## src/rtl/adc_wave_meas_if.sv

```systemverilog
// Bus between the ADC capture block and its consumer: ADC data/clock,
// the measurement request, and the measurement results.
interface adc_wave_meas_if #(
    parameter int unsigned CNT_W = 24
) ();
    logic [7:0]       adc_data;
    logic             start;
    logic             adc_clk;
    logic             meas_busy;
    logic             meas_done;
    logic             timeout_flag;
    logic [7:0]       wave_max;
    logic [7:0]       wave_min;
    logic [CNT_W-1:0] period_cnt;

    modport master (
        output adc_data, start,
        input  adc_clk, meas_busy, meas_done, timeout_flag,
               wave_max, wave_min, period_cnt
    );

    modport slave (
        input  adc_data, start,
        output adc_clk, meas_busy, meas_done, timeout_flag,
               wave_max, wave_min, period_cnt
    );
endinterface

```

## src/rtl/adc_wave_meas.sv

```systemverilog
// Samples an 8-bit ADC and measures max, min and averaged period of the
// waveform using a hysteretic mid-level crossing detector.
module adc_wave_meas #(
    parameter int unsigned CNT_W        = 24,
    parameter int unsigned NUM_PER_LOG2 = 2,
    parameter int unsigned HYST         = 8,
    parameter int unsigned TIMEOUT      = 5_000_000
) (
    input  logic           sys_clk,
    input  logic           rst,
    adc_wave_meas_if.slave bus
);
    localparam int unsigned EDGE_W = NUM_PER_LOG2 + 1;
    localparam logic [EDGE_W-1:0] EDGE_LAST  = EDGE_W'((1 << NUM_PER_LOG2) - 1);
    localparam logic [CNT_W-1:0]  TIMER_LAST = CNT_W'(TIMEOUT - 1);
    localparam logic [7:0]        HYST8      = 8'(HYST);
    localparam logic [7:0]        HI_LIM     = 8'(255 - HYST);
    localparam logic [7:0]        THR_RST    = 8'd128;

    typedef enum logic [1:0] {IDLE, ARM, MEAS, DONE} state_e;

    state_e state_q, state_d;

    logic [7:0]        adc_s_q;
    logic [7:0]        thr_q, thr_d;
    logic              cmp_q, cmp_d;
    logic [7:0]        run_max_q, run_max_d;
    logic [7:0]        run_min_q, run_min_d;
    logic [CNT_W-1:0]  timer_q, timer_d;
    logic [EDGE_W-1:0] edge_q, edge_d;
    logic [CNT_W-1:0]  sum_q, sum_d;
    logic              busy_q, busy_d;
    logic              done_q, done_d;
    logic              tflag_q, tflag_d;
    logic [7:0]        wmax_q, wmax_d;
    logic [7:0]        wmin_q, wmin_d;
    logic [CNT_W-1:0]  period_q, period_d;
    logic [8:0]        mid_sum;

    logic [7:0] hi_lvl, lo_lvl;
    logic       active, rise, fall, tmo;

    // Comparator levels, clamped to the code range
    always_comb begin
        hi_lvl = (thr_q > HI_LIM) ? 8'd255 : thr_q + HYST8;
        lo_lvl = (thr_q < HYST8)  ? 8'd0   : thr_q - HYST8;
        active = (state_q == ARM) || (state_q == MEAS);
        rise   = active && !cmp_q && (adc_s_q >= hi_lvl);
        fall   = active &&  cmp_q && (adc_s_q <= lo_lvl);
        tmo    = active && (timer_q == TIMER_LAST);
    end

    always_ff @(posedge sys_clk or posedge rst) begin
        if (rst) state_q <= IDLE;
        else     state_q <= state_d;
    end

    // Timeout takes priority over a coincident rising event
    always_comb begin
        state_d = state_q;
        case (state_q)
            IDLE:    if (bus.start) state_d = ARM;
            ARM:     if (tmo) state_d = DONE;
                     else if (rise) state_d = MEAS;
            MEAS:    if (tmo) state_d = DONE;
                     else if (rise && (edge_q == EDGE_LAST)) state_d = DONE;
            DONE:    state_d = IDLE;
            default: state_d = IDLE;
        endcase
    end

    always_comb begin
        thr_d     = thr_q;
        cmp_d     = cmp_q;
        run_max_d = run_max_q;
        run_min_d = run_min_q;
        timer_d   = timer_q;
        edge_d    = edge_q;
        sum_d     = sum_q;
        tflag_d   = tflag_q;
        wmax_d    = wmax_q;
        wmin_d    = wmin_q;
        period_d  = period_q;
        mid_sum   = '0;

        case (state_q)
            IDLE: begin
                if (bus.start) begin
                    run_max_d = '0;
                    run_min_d = '1;
                    timer_d   = '0;
                    edge_d    = '0;
                    sum_d     = '0;
                    // Start on the side the waveform is already on
                    cmp_d     = (adc_s_q >= thr_q);
                end
            end
            ARM, MEAS: begin
                timer_d = timer_q + CNT_W'(1);
                if (adc_s_q > run_max_q) run_max_d = adc_s_q;
                if (adc_s_q < run_min_q) run_min_d = adc_s_q;
                if (rise)      cmp_d = 1'b1;
                else if (fall) cmp_d = 1'b0;
                if (state_q == MEAS) begin
                    sum_d = (sum_q == '1) ? sum_q : sum_q + CNT_W'(1);
                    if (rise) edge_d = edge_q + EDGE_W'(1);
                end else begin
                    sum_d = '0;
                end
            end
            default: ;
        endcase

        // Results load on DONE entry so they are valid alongside meas_done
        if (state_d == DONE) begin
            wmax_d = run_max_d;
            wmin_d = run_min_d;
            if (tmo) begin
                period_d = '0;
                tflag_d  = 1'b1;
            end else begin
                period_d = sum_d >> NUM_PER_LOG2;
                tflag_d  = 1'b0;
                mid_sum  = 9'(run_max_d) + 9'(run_min_d);
                thr_d    = 8'(mid_sum >> 1);
            end
        end

        busy_d = (state_d == ARM) || (state_d == MEAS);
        done_d = (state_d == DONE);
    end

    always_ff @(posedge sys_clk or posedge rst) begin
        if (rst) begin
            adc_s_q   <= '0;
            thr_q     <= THR_RST;
            cmp_q     <= 1'b0;
            run_max_q <= '0;
            run_min_q <= '1;
            timer_q   <= '0;
            edge_q    <= '0;
            sum_q     <= '0;
            busy_q    <= 1'b0;
            done_q    <= 1'b0;
            tflag_q   <= 1'b0;
            wmax_q    <= '0;
            wmin_q    <= '0;
            period_q  <= '0;
        end else begin
            adc_s_q   <= bus.adc_data;
            thr_q     <= thr_d;
            cmp_q     <= cmp_d;
            run_max_q <= run_max_d;
            run_min_q <= run_min_d;
            timer_q   <= timer_d;
            edge_q    <= edge_d;
            sum_q     <= sum_d;
            busy_q    <= busy_d;
            done_q    <= done_d;
            tflag_q   <= tflag_d;
            wmax_q    <= wmax_d;
            wmin_q    <= wmin_d;
            period_q  <= period_d;
        end
    end

    assign bus.adc_clk      = ~sys_clk;
    assign bus.meas_busy    = busy_q;
    assign bus.meas_done    = done_q;
    assign bus.timeout_flag = tflag_q;
    assign bus.wave_max     = wmax_q;
    assign bus.wave_min     = wmin_q;
    assign bus.period_cnt   = period_q;
endmodule

```

## src/flat_wrapper.sv

```systemverilog
// flat-port wrapper written by rule: the top's interface ports become plain ports
module adc_wave_meas_flat 
#(
    parameter int unsigned CNT_W        = 24,
    parameter int unsigned NUM_PER_LOG2 = 2,
    parameter int unsigned HYST         = 8,
    parameter int unsigned TIMEOUT      = 5_000_000
)
  (sys_clk, rst, bus_adc_data, bus_start, bus_adc_clk, bus_meas_busy, bus_meas_done, bus_timeout_flag, bus_wave_max, bus_wave_min, bus_period_cnt);
  adc_wave_meas_if #(.CNT_W(CNT_W)) bus_i ();
  input  logic sys_clk;
  input  logic rst;
  input wire logic [$bits(bus_i.adc_data)-1:0] bus_adc_data;
  input wire logic [$bits(bus_i.start)-1:0] bus_start;
  output wire logic [$bits(bus_i.adc_clk)-1:0] bus_adc_clk;
  output wire logic [$bits(bus_i.meas_busy)-1:0] bus_meas_busy;
  output wire logic [$bits(bus_i.meas_done)-1:0] bus_meas_done;
  output wire logic [$bits(bus_i.timeout_flag)-1:0] bus_timeout_flag;
  output wire logic [$bits(bus_i.wave_max)-1:0] bus_wave_max;
  output wire logic [$bits(bus_i.wave_min)-1:0] bus_wave_min;
  output wire logic [$bits(bus_i.period_cnt)-1:0] bus_period_cnt;
  assign bus_i.adc_data = bus_adc_data;
  assign bus_i.start = bus_start;
  assign bus_adc_clk = bus_i.adc_clk;
  assign bus_meas_busy = bus_i.meas_busy;
  assign bus_meas_done = bus_i.meas_done;
  assign bus_timeout_flag = bus_i.timeout_flag;
  assign bus_wave_max = bus_i.wave_max;
  assign bus_wave_min = bus_i.wave_min;
  assign bus_period_cnt = bus_i.period_cnt;
  adc_wave_meas #(.CNT_W(CNT_W), .NUM_PER_LOG2(NUM_PER_LOG2), .HYST(HYST), .TIMEOUT(TIMEOUT)) u_core (.sys_clk(sys_clk), .rst(rst), .bus(bus_i));
endmodule
```

## config.mk

```make
export PLATFORM = asap7
export DESIGN_NAME = adc_wave_meas_flat
export DESIGN_NICKNAME = d
export VERILOG_FILES = /design/src/rtl/adc_wave_meas_if.sv /design/src/rtl/adc_wave_meas.sv /design/src/flat_wrapper.sv
export SDC_FILE = /design/constraint.sdc
export NUM_CORES = 1
export LEC_CHECK = 0
export BUFFER_PORTS_ARGS = -buffer_cell BUFx2_ASAP7_75t_R
export CAP_MARGIN = 20
export CELL_PAD_IN_SITES_DETAIL_PLACEMENT = 1
export CELL_PAD_IN_SITES_GLOBAL_PLACEMENT = 2
export CORE_MARGIN = 1
export CORE_UTILIZATION = 28
export CORNER = TC
export CTS_CLUSTER_DIAMETER = 20
export DETAILED_ROUTE_END_ITERATION = 8
export GPL_ROUTABILITY_DRIVEN = 1
export PLACE_DENSITY_LB_ADDON = 0.1
export SKIP_LAST_GASP = 1
export SYNTH_ARGS = -nofsm -noshare
export SYNTH_HDL_FRONTEND = slang
export SYNTH_SLANG_ARGS = --single-unit
```

## constraint.sdc

```tcl
# times in ps, capacitances in fF
create_clock -name sys_clk -period 590 [get_ports sys_clk]
set_input_delay 29.5 -clock sys_clk [delete_from_list [all_inputs] [get_ports sys_clk]]
set_output_delay 29.5 -clock sys_clk [all_outputs]
set_load 2 [all_outputs]
```

==> run_results.csv <==
group,metric,value,unit
placement,place_congestion,0.5488,
cts,htreeDepth,4,
die,num_rows,70,
global_route,grt-ovfl-total,0,
route,vias,7393,
synthesis,synth_comb_area_leader,"compound AO/OA/AOI/OAI gates",
hold_path,hold_class,"in -> async",
run_status,outcome,"completed",
setup_path,cpLargestDelayFamily,"compound AO/OA/AOI/OAI gates",
power,pwr-share-comb,0.451,
power,p_clk_frac,0.300,
route,post-route-drc-count,0,
setup_path,slowest_stage,"DFFASRHQNx1",
cts,ctsLongestPathBuffers,2,
sta,tns,0,ps
sta,hold_viol,0,
route,highest-signal-layer,"M5",
route,routedWlPerCell,2.386,um
global_route,grt_pass1_vias,7172,
synthesis,synth_compound_area_frac,0.2201,
synthesis,synthTopCellsByArea,"DFFASRHQNx1 46%, AO21x1 5.8%, INVx1 4.1%, OA21x2 3.9%, XNOR2x2 3.6%",
finish,antennaDiodeCount,0,
finish,nNetsFinal,944,
route,dr_wl_m4,139,um
setup_path,worst_setup_path_end_kind,"flop",
setup_path,crit_type,"reg -> reg",
setup_path,slowest_delay,79,ps
die,dieArea,451.2,um^2
finish,stdcell_count,1083,
cts,path_clk_slew,16,ps
sta,setup_ws,31.01,ps
die,io_pins,55,
power,p_sw,0.3595,mW
finish,layout-drive-gt1-share,0.3065,
synthesis,synth_cell_types,38,
placement,hpwl,1.883,mm
synthesis,synth_top_area_share,0.4644,
synthesis,synth-xor-area-share,0.04951,
placement,place_inst,1017,
power,worst_ir_drop_vdd,2518,uV
setup_path,crit_fanout,7,
route,viasPerCell,6.826,
finish,utilization,0.3411,
placement,place_area,116.0,um^2
synthesis,synth.yosys.seq_area_share,0.4644,
route,totalWireLength,2.584,mm
cts,clock_latency,86,ps
sta,maxSlewHeadroom,0.4440,
die,start_util,0.2861,
power,leakagePower,91.92,nW
synthesis,ys_warn_count,1,
global_route,grt_pass1_wl,4.020,mm
die,coreArea,362.3,um^2
setup_path,start_kind,"flop",
sta,skew,5.682,ps
finish,regArea,48.14,um^2
setup_path,crit_top_cell,"INVx1",
route,drt-initial-drc-count,174,
synthesis,ys_ff_latch,127,
sta,fmax,1789,MHz
power,p_int,0.5589,mW
route,drt_pass1_iterations,4,
cts,cts_root_buf,"BUFx4",
sta,rsz0062_at_grt,"no",
finish,multi_input_area,48.35,um^2
global_route,grt_max_degree,67,
cts,numCtsBuffers,17,
route,ant_nets,0,
sta,fin_crit_sh,0.9474,
route,wl_m3,1.337,mm
finish,fillers,2086,
finish,final_cell_mix,"127 x DFFASRHQNx1, 127 x TIEHIx1, 96 x INVx1",
finish,stdcell_area,123.6,um^2
power,p_per_area,7433,nW/um^2
placement,dpl_worst_slack,32.87,ps
run,maxCapViolations,0,
synthesis,yosysTopAreaCell,"DFFASRHQNx1",
sta,finalSetupViolCount,0,
synthesis,synth_simple_gate_area_frac,0.1802,
sta,whs,9.966,ps
die,die_y,21.24,um
synthesis,syn_area,103.7,um^2
die,die-width,21.24,um
sta,tightest_slew,177.9,ps
placement,io_buffers,52,
synthesis,avgSynthCellArea,0.1444,um^2
setup_path,crit_buf_inv,3,
synthesis,synthAdderAreaFrac,0.01660,
power,finalPower,0.9186,mW
setup_path,crit_chain,"INVx1 -> OA211x2 -> AO221x1 -> NAND2x1 -> NAND2x1 -> AO32x1 -> AND2x2 -> FAx1 -> INVx1 -> FAx1 -> INVx1 -> MAJx2 -> AO21x1 -> OAI22x1 -> OA21x2 -> XNOR2x2 -> AO21x1",
cts,cts_tree,"built",
setup_path,critPathArrivalTime,637,ps
power,switching_share,0.3914,
power,power_frac_seq,0.249,
finish,syn2layout_area_growth,19.21,%
setup_path,cp.required,668,ps
route,drt-m2-wl,1.065,mm
synthesis,synthCells,718,
global_route,grtUsageTotal,0.07087,
sta,drv_slew,0,
sta,fin_crit,559.0,ps
-- final timing paths --
path                                   startpoint                       end  slack, ps  depth (start not counted)
worst max-delay path            u_core.adc_s_q[2]           u_core.thr_q[6]         31                         17
worst max register to register  u_core.adc_s_q[2]           u_core.thr_q[6]         31                         17
max in group asynchronous                     rst           u_core.thr_q[3]        440                          5
min in group sys_clk              bus_adc_data[2]         u_core.adc_s_q[2]         12                          5
worst min-delay path                          rst  u_core.bus.period_cnt[7]         10                          4
worst min register to register    u_core.sum_q[6]           u_core.sum_q[6]         63                          1
-- worst min-delay path, cell delays in order --
cell,delay [ps]
BUFx2,15
BUFx2,17
BUFx2,20
INVx4,52
-- area by class of cell --
| cell class | count | area share |
|---|---|---|
| Tap cell | 140 | 0.03303 |
| Sequential cell | 127 | 0.3896 |
| Clock buffer | 25 | 0.03705 |
| Timing Repair Buffer | 105 | 0.06418 |
| Clock inverter | 8 | 0.004955 |
| Multi-Input combinational cell | 453 | 0.3912 |
| Inverter | 96 | 0.03433 |
| Tie cell | 129 | 0.04566 |
-- kinds of logic (layout without fill, tap and decap cells) --
group,after synthesis,in the layout
AND/OR/NAND/NOR,205,205
AO/OA/AOI/OAI,204,204
buffers and inverters,136,234
flip-flops,127,127
XOR/XNOR,32,32
adder cells (fa/ha/maj),12,12
other,2,129
-- timing repair --
item                                   CTS  global route
setup buffers                            0             0
endpoints found under the hold margin   65             0
hold buffers                            35             0
gates resized for setup                  0             0
-- power groups by stage --
stage | clock (mW) | combinational [mW] | sequential [mW]
3_3_place_gp | 0.00424 | 0.413 | 0.233
6_report | 0.275 | 0.414 | 0.229
2_1_floorplan | 0.00204 | 0.363 | 0.226
3_5_place_dp | 0.00424 | 0.414 | 0.233
5_1_grt | 0.290 | 0.437 | 0.231
4_1_cts | 0.282 | 0.419 | 0.229
-- state kept, by name, summed over array words and instances, names as in the netlist --
register and flops:
u_core.edge_q 3, u_core.cmp_q 1, u_core.thr_q 8, u_core.timer_q 24
u_core.state_q 2, u_core.bus.timeout_flag 1, u_core.bus.meas_done 1, u_core.bus.wave_max 8
u_core.sum_q 24, u_core.adc_s_q 8, u_core.bus.meas_busy 1, u_core.bus.period_cnt 22
u_core.run_max_q 8, u_core.bus.wave_min 8, u_core.run_min_q 8
-- metal layers --
metal  vias up  GRT usage
M1        2757          -
M2        4337     0.1565
M3         252     0.1504
M4          47    0.02326
M5           0    0.01389
M6           0          0
M7           -          0
-- Yosys cell counts --
| cell | n |
|---|---|
| AND2x2 | 33 |
| AND3x1 | 37 |
| AND4x1 | 4 |
| AND5x1 | 2 |
| AO211x2 | 1 |
| AO21x1 | 69 |
| AO221x1 | 5 |
| AO22x1 | 16 |
| AO31x2 | 3 |
| AO32x1 | 13 |
| AOI211x1 | 1 |
| AOI21x1 | 6 |
| AOI22x1 | 5 |
| BUFx2 | 39 |
| DFFASRHQNx1 | 127 |
| FAx1 | 2 |
| INVx1 | 97 |
| MAJx2 | 10 |
| NAND2x1 | 34 |
| NAND3x1 | 2 |
| NOR2x1 | 12 |
| NOR3x1 | 2 |
| OA211x2 | 7 |
| OA21x2 | 40 |
| OA221x2 | 1 |
| OA222x2 | 1 |
| OA22x2 | 3 |
| OA31x2 | 1 |
| OAI21x1 | 25 |
| OAI22x1 | 7 |
| OR2x2 | 19 |
| OR3x1 | 42 |
| OR4x1 | 13 |
| OR5x1 | 5 |
| TIEHIx1 | 1 |
| TIELOx1 | 1 |
| XNOR2x2 | 23 |
| XOR2x2 | 9 |
(Power assumes the default switching activity.)
